===== src/rtl/sys_defs.sv =====
// System-wide cache and memory bus definitions
// shared by the victim cache and its writeback path.
package sys_defs;

  localparam int NUM_SET_BITS = 5;
  localparam int NUM_TAG_BITS = 16;

  typedef enum logic [1:0] {
    BUS_NONE  = 2'h0,
    BUS_LOAD  = 2'h1,
    BUS_STORE = 2'h2
  } BUS_COMMAND;

  typedef struct packed {
    logic                    valid;
    logic [NUM_TAG_BITS-1:0] tag;
    logic [63:0]             data;
  } CACHE_LINE_T;

endpackage


===== src/rtl/vic_wb_buffer_pkg.sv =====
// Writeback buffer entry, FSM state and
// address formation helper.
package vic_wb_buffer_pkg;

  import sys_defs::*;

  typedef struct packed {
    logic                    valid;
    logic [NUM_TAG_BITS-1:0] tag;
    logic [NUM_SET_BITS-1:0] set_index;
    logic [63:0]             data;
  } WB_ENTRY_T;

  typedef enum logic {
    WB_IDLE = 1'b0,
    WB_REQ  = 1'b1
  } WB_STATE;

  function automatic logic [63:0] wb_addr(
    input logic [NUM_TAG_BITS-1:0] tag,
    input logic [NUM_SET_BITS-1:0] set_index
  );
    return 64'({tag, set_index, 3'b000});
  endfunction

endpackage


===== src/rtl/vic_wb_buffer_if.sv =====
// Eviction, lookup, memory bus and status
// signals of the victim writeback buffer.
interface vic_wb_buffer_if #(
  parameter int WB_DEPTH = 4
) ();

  import sys_defs::*;

  localparam int CW = $clog2(WB_DEPTH) + 1;

  logic                    fired_valid;
  CACHE_LINE_T             fired_victim;
  logic [NUM_SET_BITS-1:0] fired_set_index;

  logic                    lookup_valid;
  logic [NUM_TAG_BITS-1:0] lookup_tag;
  logic [NUM_SET_BITS-1:0] lookup_set_index;
  logic                    lookup_hit;
  logic [63:0]             lookup_data;

  logic                    mem_grant;
  BUS_COMMAND              proc2mem_command;
  logic [63:0]             proc2mem_addr;
  logic [63:0]             proc2mem_data;
  logic [3:0]              mem2proc_response;

  logic                    full;
  logic                    empty;
  logic [CW-1:0]           count;
  logic                    overflow;

  modport slave (
    input  fired_valid, fired_victim,
    input  fired_set_index,
    input  lookup_valid, lookup_tag,
    input  lookup_set_index,
    input  mem_grant, mem2proc_response,
    output lookup_hit, lookup_data,
    output proc2mem_command,
    output proc2mem_addr, proc2mem_data,
    output full, empty, count, overflow
  );

  modport master (
    output fired_valid, fired_victim,
    output fired_set_index,
    output lookup_valid, lookup_tag,
    output lookup_set_index,
    output mem_grant, mem2proc_response,
    input  lookup_hit, lookup_data,
    input  proc2mem_command,
    input  proc2mem_addr, proc2mem_data,
    input  full, empty, count, overflow
  );

endinterface


===== src/rtl/wb_cam.sv =====
// Tag/set match over the buffer entries; the
// youngest matching entry wins.
module wb_cam
  import sys_defs::*;
#(
  parameter  int DEPTH = 4,
  localparam int PW    = $clog2(DEPTH)
) (
  input  logic                    en_i,
  input  logic                    excl_head_i,
  input  logic [PW-1:0]           head_i,
  input  logic [NUM_TAG_BITS-1:0] tag_i,
  input  logic [NUM_SET_BITS-1:0] set_i,
  input  logic                    valid_i [DEPTH],
  input  logic [NUM_TAG_BITS-1:0] tags_i  [DEPTH],
  input  logic [NUM_SET_BITS-1:0] sets_i  [DEPTH],
  output logic                    hit_o,
  output logic [PW-1:0]           idx_o
);

  logic [PW-1:0] pos;

  // Walk oldest to youngest so later hits override.
  always_comb begin
    hit_o = 1'b0;
    idx_o = '0;
    pos   = '0;
    for (int k = 0; k < DEPTH; k++) begin
      pos = head_i + PW'(k);
      if (en_i && valid_i[pos] &&
          tags_i[pos] == tag_i &&
          sets_i[pos] == set_i &&
          !(excl_head_i && k == 0)) begin
        hit_o = 1'b1;
        idx_o = pos;
      end
    end
  end

endmodule


===== src/rtl/vic_wb_buffer.sv =====
// Victim writeback buffer: queues evicted lines,
// coalesces repeats and drains them as stores.
module vic_wb_buffer
  import sys_defs::*;
  import vic_wb_buffer_pkg::*;
#(
  parameter int WB_DEPTH = 4
) (
  input logic             clock,
  input logic             reset,
  vic_wb_buffer_if.slave  bus
);

  localparam int PW = $clog2(WB_DEPTH);
  localparam int CW = PW + 1;

  WB_STATE   state_q, state_d;
  WB_ENTRY_T entries_q [WB_DEPTH];
  WB_ENTRY_T entries_d [WB_DEPTH];

  logic [PW-1:0] head_q, head_d;
  logic [PW-1:0] tail_q, tail_d;
  logic [CW-1:0] count_q, count_d;
  logic          overflow_q, overflow_d;

  logic          present, deq, fire;
  logic          push, drop, full_w;
  logic          co_hit, lk_hit;
  logic [PW-1:0] co_idx, lk_idx;

  logic                    ev [WB_DEPTH];
  logic [NUM_TAG_BITS-1:0] et [WB_DEPTH];
  logic [NUM_SET_BITS-1:0] es [WB_DEPTH];

  always_comb begin
    for (int i = 0; i < WB_DEPTH; i++) begin
      ev[i] = entries_q[i].valid;
      et[i] = entries_q[i].tag;
      es[i] = entries_q[i].set_index;
    end
  end

  assign full_w  = count_q == CW'(WB_DEPTH);
  assign present = (state_q == WB_REQ) &&
                   bus.mem_grant;
  assign deq     = present &&
                   (bus.mem2proc_response != 4'h0);
  assign fire    = bus.fired_valid &&
                   bus.fired_victim.valid;
  assign push    = fire && !co_hit &&
                   (!full_w || deq);
  assign drop    = fire && !co_hit &&
                   full_w && !deq;

  // The head on the bus must keep stable data.
  wb_cam #(.DEPTH(WB_DEPTH)) u_co_cam (
    .en_i        (fire),
    .excl_head_i (present),
    .head_i      (head_q),
    .tag_i       (bus.fired_victim.tag),
    .set_i       (bus.fired_set_index),
    .valid_i     (ev),
    .tags_i      (et),
    .sets_i      (es),
    .hit_o       (co_hit),
    .idx_o       (co_idx)
  );

  wb_cam #(.DEPTH(WB_DEPTH)) u_lk_cam (
    .en_i        (bus.lookup_valid),
    .excl_head_i (1'b0),
    .head_i      (head_q),
    .tag_i       (bus.lookup_tag),
    .set_i       (bus.lookup_set_index),
    .valid_i     (ev),
    .tags_i      (et),
    .sets_i      (es),
    .hit_o       (lk_hit),
    .idx_o       (lk_idx)
  );

  always_comb begin
    entries_d  = entries_q;
    head_d     = head_q;
    tail_d     = tail_q;
    overflow_d = drop;
    if (co_hit) begin
      entries_d[co_idx].data =
        bus.fired_victim.data;
    end
    if (deq) begin
      entries_d[head_q].valid = 1'b0;
      head_d = head_q + PW'(1);
    end
    if (push) begin
      entries_d[tail_q] = '{
        valid:     1'b1,
        tag:       bus.fired_victim.tag,
        set_index: bus.fired_set_index,
        data:      bus.fired_victim.data
      };
      tail_d = tail_q + PW'(1);
    end
    count_d = count_q + CW'(push) - CW'(deq);
  end

  always_comb begin
    state_d = state_q;
    unique case (state_q)
      WB_IDLE:
        if (count_q != '0) state_d = WB_REQ;
      WB_REQ:
        if (count_d == '0) state_d = WB_IDLE;
      default: state_d = WB_IDLE;
    endcase
  end

  always_ff @(posedge clock or posedge reset) begin
    if (reset) begin
      state_q    <= WB_IDLE;
      head_q     <= '0;
      tail_q     <= '0;
      count_q    <= '0;
      overflow_q <= 1'b0;
      for (int i = 0; i < WB_DEPTH; i++) begin
        entries_q[i] <= '0;
      end
    end else begin
      state_q    <= state_d;
      head_q     <= head_d;
      tail_q     <= tail_d;
      count_q    <= count_d;
      overflow_q <= overflow_d;
      entries_q  <= entries_d;
    end
  end

  assign bus.proc2mem_command =
    present ? BUS_STORE : BUS_NONE;
  assign bus.proc2mem_addr = present ?
    wb_addr(entries_q[head_q].tag,
            entries_q[head_q].set_index) : '0;
  assign bus.proc2mem_data = present ?
    entries_q[head_q].data : '0;

  assign bus.lookup_hit  = lk_hit;
  assign bus.lookup_data = lk_hit ?
    entries_q[lk_idx].data : '0;

  assign bus.full     = full_w;
  assign bus.empty    = count_q == '0;
  assign bus.count    = count_q;
  assign bus.overflow = overflow_q;

endmodule


===== src/flat_wrapper.sv =====
// flat-port wrapper written by rule: the top's interface ports become plain ports
module vic_wb_buffer_flat import sys_defs::*; import vic_wb_buffer_pkg::*;
#(
  parameter int WB_DEPTH = 4
)
  (clock, reset, bus_fired_valid, bus_fired_victim, bus_fired_set_index, bus_lookup_valid, bus_lookup_tag, bus_lookup_set_index, bus_mem_grant, bus_mem2proc_response, bus_lookup_hit, bus_lookup_data, bus_proc2mem_command, bus_proc2mem_addr, bus_proc2mem_data, bus_full, bus_empty, bus_count, bus_overflow);
  vic_wb_buffer_if #(.WB_DEPTH(WB_DEPTH)) bus_i ();
  input logic clock;
  input logic reset;
  input wire logic [$bits(bus_i.fired_valid)-1:0] bus_fired_valid;
  input wire logic [$bits(bus_i.fired_victim)-1:0] bus_fired_victim;
  input wire logic [$bits(bus_i.fired_set_index)-1:0] bus_fired_set_index;
  input wire logic [$bits(bus_i.lookup_valid)-1:0] bus_lookup_valid;
  input wire logic [$bits(bus_i.lookup_tag)-1:0] bus_lookup_tag;
  input wire logic [$bits(bus_i.lookup_set_index)-1:0] bus_lookup_set_index;
  input wire logic [$bits(bus_i.mem_grant)-1:0] bus_mem_grant;
  input wire logic [$bits(bus_i.mem2proc_response)-1:0] bus_mem2proc_response;
  output wire logic [$bits(bus_i.lookup_hit)-1:0] bus_lookup_hit;
  output wire logic [$bits(bus_i.lookup_data)-1:0] bus_lookup_data;
  output wire logic [$bits(bus_i.proc2mem_command)-1:0] bus_proc2mem_command;
  output wire logic [$bits(bus_i.proc2mem_addr)-1:0] bus_proc2mem_addr;
  output wire logic [$bits(bus_i.proc2mem_data)-1:0] bus_proc2mem_data;
  output wire logic [$bits(bus_i.full)-1:0] bus_full;
  output wire logic [$bits(bus_i.empty)-1:0] bus_empty;
  output wire logic [$bits(bus_i.count)-1:0] bus_count;
  output wire logic [$bits(bus_i.overflow)-1:0] bus_overflow;
  assign bus_i.fired_valid = bus_fired_valid;
  assign bus_i.fired_victim = bus_fired_victim;
  assign bus_i.fired_set_index = bus_fired_set_index;
  assign bus_i.lookup_valid = bus_lookup_valid;
  assign bus_i.lookup_tag = bus_lookup_tag;
  assign bus_i.lookup_set_index = bus_lookup_set_index;
  assign bus_i.mem_grant = bus_mem_grant;
  assign bus_i.mem2proc_response = bus_mem2proc_response;
  assign bus_lookup_hit = bus_i.lookup_hit;
  assign bus_lookup_data = bus_i.lookup_data;
  assign bus_proc2mem_command = bus_i.proc2mem_command;
  assign bus_proc2mem_addr = bus_i.proc2mem_addr;
  assign bus_proc2mem_data = bus_i.proc2mem_data;
  assign bus_full = bus_i.full;
  assign bus_empty = bus_i.empty;
  assign bus_count = bus_i.count;
  assign bus_overflow = bus_i.overflow;
  vic_wb_buffer #(.WB_DEPTH(WB_DEPTH)) u_core (.clock(clock), .reset(reset), .bus(bus_i));
endmodule

===== config.mk =====
export PLATFORM = asap7
export DESIGN_NAME = vic_wb_buffer_flat
export DESIGN_NICKNAME = d
export VERILOG_FILES = /design/src/rtl/sys_defs.sv /design/src/rtl/vic_wb_buffer_pkg.sv /design/src/rtl/vic_wb_buffer_if.sv /design/src/rtl/wb_cam.sv /design/src/rtl/vic_wb_buffer.sv /design/src/flat_wrapper.sv
export SDC_FILE = /design/constraint.sdc
export NUM_CORES = 1
export LEC_CHECK = 0
export BUFFER_PORTS_ARGS = -buffer_cell BUFx2_ASAP7_75t_R
export CORE_MARGIN = 2
export CORE_UTILIZATION = 52
export CORNER = TC
export CTS_CLUSTER_SIZE = 16
export DETAILED_ROUTE_END_ITERATION = 6
export GPL_ROUTABILITY_DRIVEN = 0
export PLACE_DENSITY_LB_ADDON = 0.15
export SLEW_MARGIN = 20
export SYNTH_ARGS = -nofsm -noshare
export SYNTH_HDL_FRONTEND = slang
export SYNTH_SLANG_ARGS = --single-unit

===== constraint.sdc =====
# times in ps, capacitances in fF
create_clock -name clock -period 2390 [get_ports clock]
set_input_delay 597.5 -clock clock [delete_from_list [all_inputs] [get_ports clock]]
set_output_delay 597.5 -clock clock [all_outputs]
set_load 0.5 [all_outputs]

==> results of run 1 <==
worst reg2reg max path: cells and delay by family, from the launching register on:
family / cells / stage delay [ps]
DFF: 1 / 123
and+or+nand+nor: 8 / 454
AOI/OAI and AO/OA: 2 / 85
buffers and inverters: 4 / 408
cells in the mapped netlist, types with 3 or more instances:
cell type and count:
AND2x2 163, AND3x1 37, AND4x1 31, AND5x1 22, AO211x2 8, AO21x1 499, AO21x2 55, AO221x1 26
AO221x2 4, AO22x1 33, AO32x1 12, AOI211x1 22, AOI21x1 37, AOI221x1 11, AOI22x1 16, BUFx12f 33
BUFx2 287, BUFx3 45, BUFx4f 4, BUFx6f 5, DFFASRHQNx1 353, INVx1 383, NAND2x1 247, NAND2x2 5
NAND3x1 8, NOR2x1 131, NOR2x2 4, NOR3x1 18, OA211x2 339, OA21x2 459, OA22x2 9, OA33x2 3
OAI21x1 62, OAI22x1 9, OR2x2 29, OR3x1 64, OR4x1 24, OR5x1 25, XNOR2x2 112
power groups by stage:
stage	Sequential (mW)	Clock (mW)	Combinational, mW
after global routing	0.359	0.145	1.06
after CTS	0.354	0.139	1.00
final	0.354	0.138	1.03
after floorplan	0.351	0	0.866
after global placement	0.357	0	0.998
after detailed placement	0.357	0	1.00
flip-flops by register name, indices dropped and copies added, names as in the netlist:
signal	flops
u_core.state_q	1
u_core.bus.count	3
u_core.bus.overflow	1
u_core.tail_q	2
u_core.entries_q	344
u_core.head_q	2
per-layer routing:
metal | share of wire [%] | wire, um | up-vias
M7 | 0 | 0 | -
M6 | 0.071 | 10 | 0
M5 | 5.3 | 740 | 6
M4 | 15 | 2070 | 437
M3 | 48 | 6740 | 3419
M2 | 32 | 4490 | 20600
M1 | - | - | 13100
worst paths after layout:
path / startpoint / end / slack [ps] / cells after the start
max in group asynchronous: reset / u_core.entries_q[119] / 1592 / 6
min in group asynchronous: reset / u_core.entries_q[67] / 507 / 2
worst min-delay path: u_core.entries_q[343] / u_core.entries_q[343] / 69 / 1
worst min register to register: u_core.entries_q[343] / u_core.entries_q[343] / 69 / 1
worst max register to register: u_core.head_q[0] / u_core.entries_q[335] / 1296 / 14
worst max-delay path: bus_lookup_tag[2] / bus_lookup_data[54] / 543 / 16
placed cells by master (no fill, tap or decap), types with 5 or more instances in the layout:
cell,n
NOR2x1,131
AND2x2,163
OAI21x1,62
AND4x1,31
BUFx6f,7
XNOR2x2,112
AOI211x1,22
AO32x1,12
OR4x1,24
NAND2x1,247
NOR3x1,18
OA21x2,459
AND3x1,37
OAI22x1,9
AOI221x1,11
OA22x2,9
OA211x2,339
DFFASRHQNx1,353
AO21x1,498
OR3x1,64
AOI22x1,16
OR2x2,29
AO211x2,8
AO21x2,56
OR5x1,25
TIELOx1,44
AO22x1,33
AO221x2,5
BUFx2,272
AND5x1,22
AO221x1,25
BUFx16f,31
NAND3x1,8
NAND2x2,5
BUFx3,25
TIEHIx1,353
BUFx24,8
INVx1,381
AOI21x1,37
cells by family (layout without fill, tap and decap cells):
logic type / count (synthesis) / in the layout / share of synthesized area, %
compound gates: 1610 / 1610 / 38.1
xor+xnor: 114 / 114 / 4.05
fa+ha+maj: 1 / 1 / 0.0452
buf+inv: 759 / 739 / 11.4
flops: 353 / 353 / 29.6
other cells: 2 / 397 / 0.0194
simple gates: 810 / 810 / 16.8
per-stage QoR:
stage / total power [mW] / std cells
after CTS: 1.50 / 4277
after detailed placement: 1.36 / 4247
after floorplan: 1.22 / 4044
final: 1.53 / 4295
after global routing: 1.57 / 4295
after global placement: 1.35 / 4247
final cells by class:
class / instances / area (um2)
Multi-Input combinational cell: 2535 / 266
Timing Repair Buffer: 324 / 29.9
Clock buffer: 27 / 8.08
Clock inverter: 3 / 0.802
Tie cell: 397 / 17.4
Fill cell: 4968 / 376
Tap cell: 271 / 7.90
Sequential cell: 353 / 134
Inverter: 385 / 17.0
==> impl_metrics.toml, run 1 <==
[sta]
maxSlewViolCount = 0
tightest_slew_ps = 263
min_period_ps = 1847
relSlewSlack_pct = 17.9
fin_skew_ps = 16.4
holdWs_ps = 68.9
finalWorstSetupSlack_ps = 543
post-route-period-util_pct = 77.3
final-hold-violation-count = 0
grt_setup_unrepaired = "false"
setup_viol = 0
fin_setup_tns_ps = 0
clock.fmax_ghz = 0.542

[status]
outcome = "finished, final reports clean"

[critical_path]
cp_top_family = "compound AO/OA/AOI/OAI gates"
slowest_delay_ps = 74
crit_buf_inv = 6
crit_path_max_fanout = 41
cpMaxStageDelayCell = "AO21x2"
critPathLaunchType = "primary input"
path_class = "in2out"
critPathArrivalTime_ps = 1249
end_kind = "primary output"
required_ps = 1793
path_cells = "BUFx2 > INVx1 > AND2x2 > AO22x1 > OR5x1 > OR5x1 > OR4x1 > OR3x1 > AO21x2 > BUFx3 > BUFx16f > BUFx16f > AO21x1 > OA211x2 > OA21x2 > BUFx2"

[yosys]
yosysTopAreaCell = "DFFASRHQNx1"
syn_inst = 3649
synth_cell_types = 52
seq_area_frac_synth_pct = 29.6
ys_async_sr_fraction_pct = 100
syn_area_um2 = 452
synth_area_leaders = "DFFASRHQNx1 30%, OA21x2 10%, AO21x1 9.7%, OA211x2 8.8%, NAND2x1 4.8%"
syn_avg_cell_area_um2 = 0.124
ys_ff_latch = 353
yosysTopAreaCellShare_pct = 29.6
yosys_most_used_dff = "DFFASRHQNx1"
yosysWarnings = 1

[final_layout]
num_antenna_cells = 0
drive_above_1_share_pct = 38.8
area_growth_pct = 6.51
fin_area_um2 = 481
fin_nets = 4139
post-route-util_pct = 56.2

[clocking]
cts_resized = 0
cts_max_path_buffers = 3
cts_setup_buffers = 0
tritoncts = "done"
numCtsBuffers = 26
ctsHoldBuffers = 0
cts_max_level = 1
cts.sink_count = 353
path_clk_slew_ps = 14
insertion_delay_ps = 108
clockRootBuffer = "BUFx8"

[global_routing]
grt.total_usage_pct = 14.2
use_m4_pct = 4.74
use_m3_pct = 28.8
grtUsagem2_pct = 31.7
busiest_layer = "M2"
grt_overflow = 0
grt_max_degree = 185
grt_pass1_vias = 31000
grt_pass1_wl_mm = 19.9

[power]
combinationalPowerShare_pct = 67.7
cellPowerDensity_nw_per_um2 = 3170
ir_drop_v = 0.00142
p_leak_nw = 380
clkPwrFrac_pct = 9.1
cellInternalPower_mw = 0.849
switchingPower_mw = 0.676
seq_power_share_pct = 23.2
swShare_pct = 44.3

[place]
dp.final_hpwl_mm = 9.67
dp_slack_ps = 561
port_buffers = 272
dpl_cell_area_um2 = 466

[floorplanning]
rows = 108
dieWidth_um = 33.5
pin_count = 317
dieArea_um2 = 1120
coreArea_um2 = 857
initial_utilization_pct = 52.7
fp.dieH_um = 33.5

[min_path]
worstHoldPathType = "reg2reg"

[detailed_routing]
antenna_left = 0
drtPass1Iterations = 5
vias = 37500
wl_mm = 14.1
vias_per_cell = 8.74
avgRoutedWirePerCell_um = 3.27
dr.first_iter.drc_count = 1120
drc = 0

[job]
max_cap_viol_count = 0
No activity file was read; power rests on OpenSTA's default activity.
==> inputs of run 2 (changes only) <==
==> constraint.sdc (replaced) <==
# times in ps, capacitances in fF
create_clock -name clock -period 1570 [get_ports clock]
set_input_delay 392.5 -clock clock [delete_from_list [all_inputs] [get_ports clock]]
set_output_delay 392.5 -clock clock [all_outputs]
set_load 0.5 [all_outputs]
==> run 2 against run 1 <==
Compared with the run above:
- flip-flop and latch count is the same
- clock power grew 55%
- die area is the same
- non-clock buffer count shrank 6
- routed wire length shrank 0.72%
- sequential share of layout area grew 0.059 points
==> impl_metrics.toml, run 2 (synthesized netlist as in run 1, its figures left out) <==
[global_routing]
grt_pass1_wl_mm = 19.9
grt_max_degree = 212
grt_overflow = 0
grt.total_usage_pct = 14.2
grt_pass1_vias = 31400

[clocking]
numCtsBuffers = 26
ctsHoldBuffers = 0
cts_max_path_buffers = 3
cts.sink_count = 353
path_clk_slew_ps = 14
cts_setup_buffers = 0
tritoncts = "done"
cts_resized = 0
clockRootBuffer = "BUFx8"
insertion_delay_ps = 103
cts_max_level = 1

[critical_path]
required_ps = 1178
end_kind = "primary output"
crit_path_max_fanout = 141
r2r_end = "u_core.entries_q[2]"
reg2reg_depth = 15
rr_startpoint = "u_core.head_q[1]"
critPathArrivalTime_ps = 977
critPathLaunchType = "flop"
rrSetupSlack_ps = 526
path_class = "reg2out"

[final_layout]
regArea_um2 = 134
regMostFlops = "u_core.entries_q"
fin_nets = 4133
final_cell_mix = "498 x AO21x1, 459 x OA21x2, 381 x INVx1"
multiInputGateArea_um2 = 266
drive_above_1_share_pct = 38.7
instances_no_fill = 4290
fill_cells = 4906
num_antenna_cells = 0
mostFrequentLayoutCell = "AO21x1"
largest_reg_flops = 344
area_growth_pct = 6.29

[floorplanning]
dieWidth_um = 33.5
initial_utilization_pct = 52.7
dieArea_um2 = 1120
pin_count = 317
coreArea_um2 = 857
fp.dieH_um = 33.5
rows = 108

[detailed_routing]
drc = 0
antenna_left = 0
avgRoutedWirePerCell_um = 3.25
drtPass1Iterations = 6
vias_per_cell = 8.84
vias = 37900
dr.first_iter.drc_count = 1134
wl_mm = 14.0

[power]
power_mw = 2.33
ir_drop_v = 0.00247
cellPowerDensity_nw_per_um2 = 4860
p_leak_nw = 378

[sta]
final-hold-violation-count = 0
relSlewSlack_pct = 9.43
fin_skew_ps = 15.8
clock.fmax_ghz = 0.730
setup_viol = 0
fin_setup_tns_ps = 0
post-route-period-util_pct = 87.2
tightest_slew_ps = 290
min_period_ps = 1370
grt_setup_unrepaired = "false"
maxSlewViolCount = 0

[min_path]
min_from = "u_core.entries_q[343]"
holdPathEnd = "u_core.entries_q[343]"
hold_depth = 1
worstHoldPathType = "reg2reg"

[place]
dp_cells = 4246
port_buffers = 272
dp.final_hpwl_mm = 9.70

[job]
max_cap_viol_count = 0

[status]
outcome = "finished, final reports clean"
[run 2: cell count changes in the layout (fill, tap and decap cells not counted), sizes merged]
cell | previous run | this run
BUF | 351 | 348
CKINVDC | 2 | 0
[run 2: per-layer routing]
layer / track usage [%] / up-vias / share of wire [%] / routed length [um]
M1: - / 13100 / - / -
M2: 31.5 / 21000 / 33 / 4550
M3: 28.7 / 3296 / 48 / 6710
M4: 4.68 / 457 / 14 / 1930
M5: 4.34 / 24 / 5.2 / 720
M6: 0.00546 / 6 / 0.10 / 14
M7: 0.174 / - / 0.14 / 19
[run 2: layout make-up]
class | instances | area share (%)
sequential | 353 | 27.9
multi-input combinational | 2535 | 55.4
tie | 397 | 3.62
clock buffer | 30 | 1.80
tap | 271 | 1.65
timing repair buffer | 318 | 6.04
inverter | 385 | 3.55
clock inverter | 1 | 0.0304
[run 2: per-stage QoR]
| stage | setup slack (ps) | utilization [%] | cell area [um2] | hold WS (ps) |
|---|---|---|---|---|
| floorplan | 197 | - | 469 | 63.4 |
| global placement | 198 | 54.4 | 466 | 68.2 |
| detailed placement | 194 | 54.4 | 466 | 68.7 |
| CTS | 192 | 55.5 | 475 | 68.6 |
| global route | 205 | 56.0 | 480 | 70.4 |
| finish | 200 | 56.0 | 480 | 69.1 |
[run 2: how the worst max path moves through the flow]
stage / startpoint / end / slack, ps / cells after the start
6_report: u_core.head_q[1] / bus_lookup_data[55] / 200 / 16
5_1_grt: u_core.head_q[0] / bus_lookup_data[53] / 205 / 17
4_1_cts: bus_lookup_tag[2] / bus_lookup_data[55] / 192 / 14
3_5_place_dp: bus_lookup_tag[2] / bus_lookup_data[55] / 194 / 14
3_3_place_gp: bus_lookup_tag[2] / bus_lookup_data[21] / 198 / 14
2_1_floorplan: reset / u_core.bus.count[0] / 197 / 1
[run 2: critical path, stage by stage (launching register included)]
cell         delay (ps)
DFFASRHQNx1          79
BUFx10               52
BUFx10               57
BUFx24               45
OA211x2              95
NOR2x1               34
NOR2x1               23
OR4x1                40
OR5x1                52
OR3x1                32
AO21x2               28
BUFx12f              21
NAND2x2              13
BUFx6f               42
OA211x2              59
OA21x2               23
BUFx2                20
[run 2: power by group]
group          internal [mW]  total (mW)  switching, mW
clock                  0.116       0.214         0.0976
combinational          0.742        1.58          0.838
sequential             0.445       0.536         0.0913
total                   1.30        2.33           1.03
==> inputs of run 3 (changes only) <==
--- a/config.mk
+++ b/config.mk
@@ -6,10 +6,11 @@
 export NUM_CORES = 1
 export LEC_CHECK = 0
 export BUFFER_PORTS_ARGS = -buffer_cell BUFx2_ASAP7_75t_R
-export CORE_MARGIN = 2
+export CORE_ASPECT_RATIO = 1.5
+export CORE_MARGIN = 0.5
 export CORE_UTILIZATION = 52
 export CORNER = TC
-export CTS_CLUSTER_SIZE = 16
+export CTS_CLUSTER_SIZE = 30
 export DETAILED_ROUTE_END_ITERATION = 6
 export GPL_ROUTABILITY_DRIVEN = 0
 export PLACE_DENSITY_LB_ADDON = 0.15
==> run 3 against run 2 <==
Compared with the run above:
- the run now ends with slew limit unresolved
- flip-flop and latch count unchanged
- sequential share of layout area up 0.065 points
- clock-buffer cell count up 1
- routed wire length down 0.48%
- sequential power up 0.7%
- clock skew down 5.4 ps
- hold slack better by 2.5 ps
- critical path type unchanged
- largest cell class unchanged
==> impl_metrics.toml, run 3 (synthesized netlist as in run 1, its figures left out) <==
[status]
outcome = "finished, violations left"
violations = "slew limit"

[sta]
relSlewSlack_pct = -10.2
setup_viol = 0
fin_skew_ps = 10.4
final-hold-violation-count = 0
holdWs_ps = 71.6
post-route-period-util_pct = 91.8
finalWorstSetupSlack_ps = 129
maxSlewViolCount = 37
fin_setup_tns_ps = 0
grt_setup_unrepaired = "false"
min_period_ps = 1441
clock.fmax_ghz = 0.694
tightest_slew_ps = 353

[detailed_routing]
vias_per_cell = 8.73
avgRoutedWirePerCell_um = 3.24
vias = 37400
antenna_left = 0
wl_mm = 13.9
dr.first_iter.drc_count = 976
drc = 0
drtPass1Iterations = 4

[floorplanning]
dieWidth_um = 25.1
coreArea_um2 = 861
rows = 133
dieArea_um2 = 930
pin_count = 317
initial_utilization_pct = 52.5
fp.dieH_um = 37.1

[final_layout]
fin_nets = 4127
largest_reg_flops = 344
num_antenna_cells = 0
post-route-util_pct = 55.6
final_cell_mix = "498 x AO21x1, 459 x OA21x2, 381 x INVx1"
regMostFlops = "u_core.entries_q"
drive_above_1_share_pct = 38.7
mostFrequentLayoutCell = "AO21x1"
area_growth_pct = 6.04

[critical_path]
path_class = "reg2out"
reg2reg_depth = 13
required_ps = 1178
cp_top_family = "compound AO/OA/AOI/OAI gates"
critPathArrivalTime_ps = 1048
crit_buf_inv = 4
r2r_end = "u_core.entries_q[87]"
rrSetupSlack_ps = 499
crit_path_max_fanout = 116
slowest_delay_ps = 140
rr_startpoint = "u_core.head_q[1]"
critPathLaunchType = "flop"
cpMaxStageDelayCell = "DFFASRHQNx1"
path_cells = "INVx6 > BUFx6f > OA211x2 > OA21x2 > AO221x1 > OR5x1 > OR4x1 > AND2x2 > OAI21x1 > NAND2x2 > BUFx6f > OA211x2 > OA21x2 > BUFx2"
end_kind = "primary output"

[global_routing]
grt_max_degree = 139
grt.total_usage_pct = 17.3
grt_pass1_vias = 31900
grt_pass1_wl_mm = 19.7
grt_overflow = 0

[min_path]
hold_depth = 1
worstHoldPathType = "reg2reg"
holdPathEnd = "u_core.entries_q[343]"
min_from = "u_core.entries_q[343]"

[power]
combinationalPowerShare_pct = 68.1
cellInternalPower_mw = 1.29
cellPowerDensity_nw_per_um2 = 4830
clkPwrFrac_pct = 8.6
p_leak_nw = 378
switchingPower_mw = 1.03
ir_drop_v = 0.00173
swShare_pct = 44.4
seq_power_share_pct = 23.3

[clocking]
cts_max_path_buffers = 3
cts_resized = 0
insertion_delay_ps = 95
cts.sink_count = 353
clockRootBuffer = "BUFx8"
numCtsBuffers = 20
cts_max_level = 1
cts_setup_buffers = 0
path_clk_slew_ps = 17
ctsHoldBuffers = 0
tritoncts = "done"

[place]
dp.final_hpwl_mm = 9.60
port_buffers = 272
dp_slack_ps = 218

[job]
max_cap_viol_count = 0
-- run 3: cell types whose count changed in the layout (fill, tap and decap cells not counted), moves of 2 or more --
cell / change
BUFx16f: -10
BUFx6f: +5
BUFx2: +2
BUFx24: +2
BUFx8: +2
-- run 3: layout make-up --
type / instances / area [um2]
multi-input combinational: 2535 / 266
fill: 4973 / 382
timing repair buffer: 318 / 28.8
inverter: 385 / 17.0
clock inverter: 2 / 0.160
tap: 266 / 7.76
sequential: 353 / 134
tie: 397 / 17.4
clock buffer: 31 / 7.83
-- run 3: how the worst max path moves through the flow --
stage | endpoint | startpoint | cells after the start | slack [ps]
floorplan | u_core.bus.count[0] | reset | 1 | 197
global placement | bus_lookup_data[58] | bus_lookup_tag[2] | 14 | 226
detailed placement | bus_lookup_data[53] | bus_lookup_tag[2] | 14 | 218
CTS | bus_lookup_data[53] | u_core.head_q[1] | 13 | 178
global route | bus_lookup_data[56] | u_core.head_q[1] | 16 | 121
finish | bus_lookup_data[57] | u_core.head_q[1] | 14 | 129
-- run 3: worst reg2reg max path, delay by kind of cell, from the launching register on --
| kind | cells | stage delay [ps] |
|---|---|---|
| buffers and inverters | 3 | 279 |
| AO/OA/AOI/OAI | 5 | 324 |
| AND/OR/NAND/NOR | 5 | 304 |
| flip-flops | 1 | 140 |
-- run 3: routing by layer --
layer | share of wire [%] | vias to the layer above | wire [um] | global-route usage (%)
M3 | 51 | 3038 | 7130 | 37.1
M2 | 30 | 20900 | 4200 | 36.4
M5 | 6.3 | 8 | 871 | 6.90
M7 | 0.16 | - | 22 | 0.236
M1 | - | 13100 | - | -
M6 | 0.022 | 4 | 3 | 0.00690
M4 | 12 | 432 | 1670 | 3.68
-- run 3: metrics by stage --
| stage | total power, mW | instance area (um2) | std cells |
|---|---|---|---|
| after CTS | 2.27 | 474 | 4275 |
| after global routing | 2.37 | 479 | 4287 |
| after floorplan | 1.85 | 469 | 4044 |
| after detailed placement | 2.07 | 466 | 4242 |
| after global placement | 2.07 | 466 | 4242 |
| final | 2.31 | 479 | 4287 |
-- run 3: power groups by stage --
| stage | Combinational, mW | Clock, mW | Sequential, mW |
|---|---|---|---|
| global placement | 1.52 | 0 | 0.545 |
| detailed placement | 1.53 | 0 | 0.546 |
| finish | 1.58 | 0.198 | 0.540 |
| floorplan | 1.32 | 0 | 0.534 |
| global route | 1.62 | 0.206 | 0.547 |
| CTS | 1.53 | 0.199 | 0.540 |
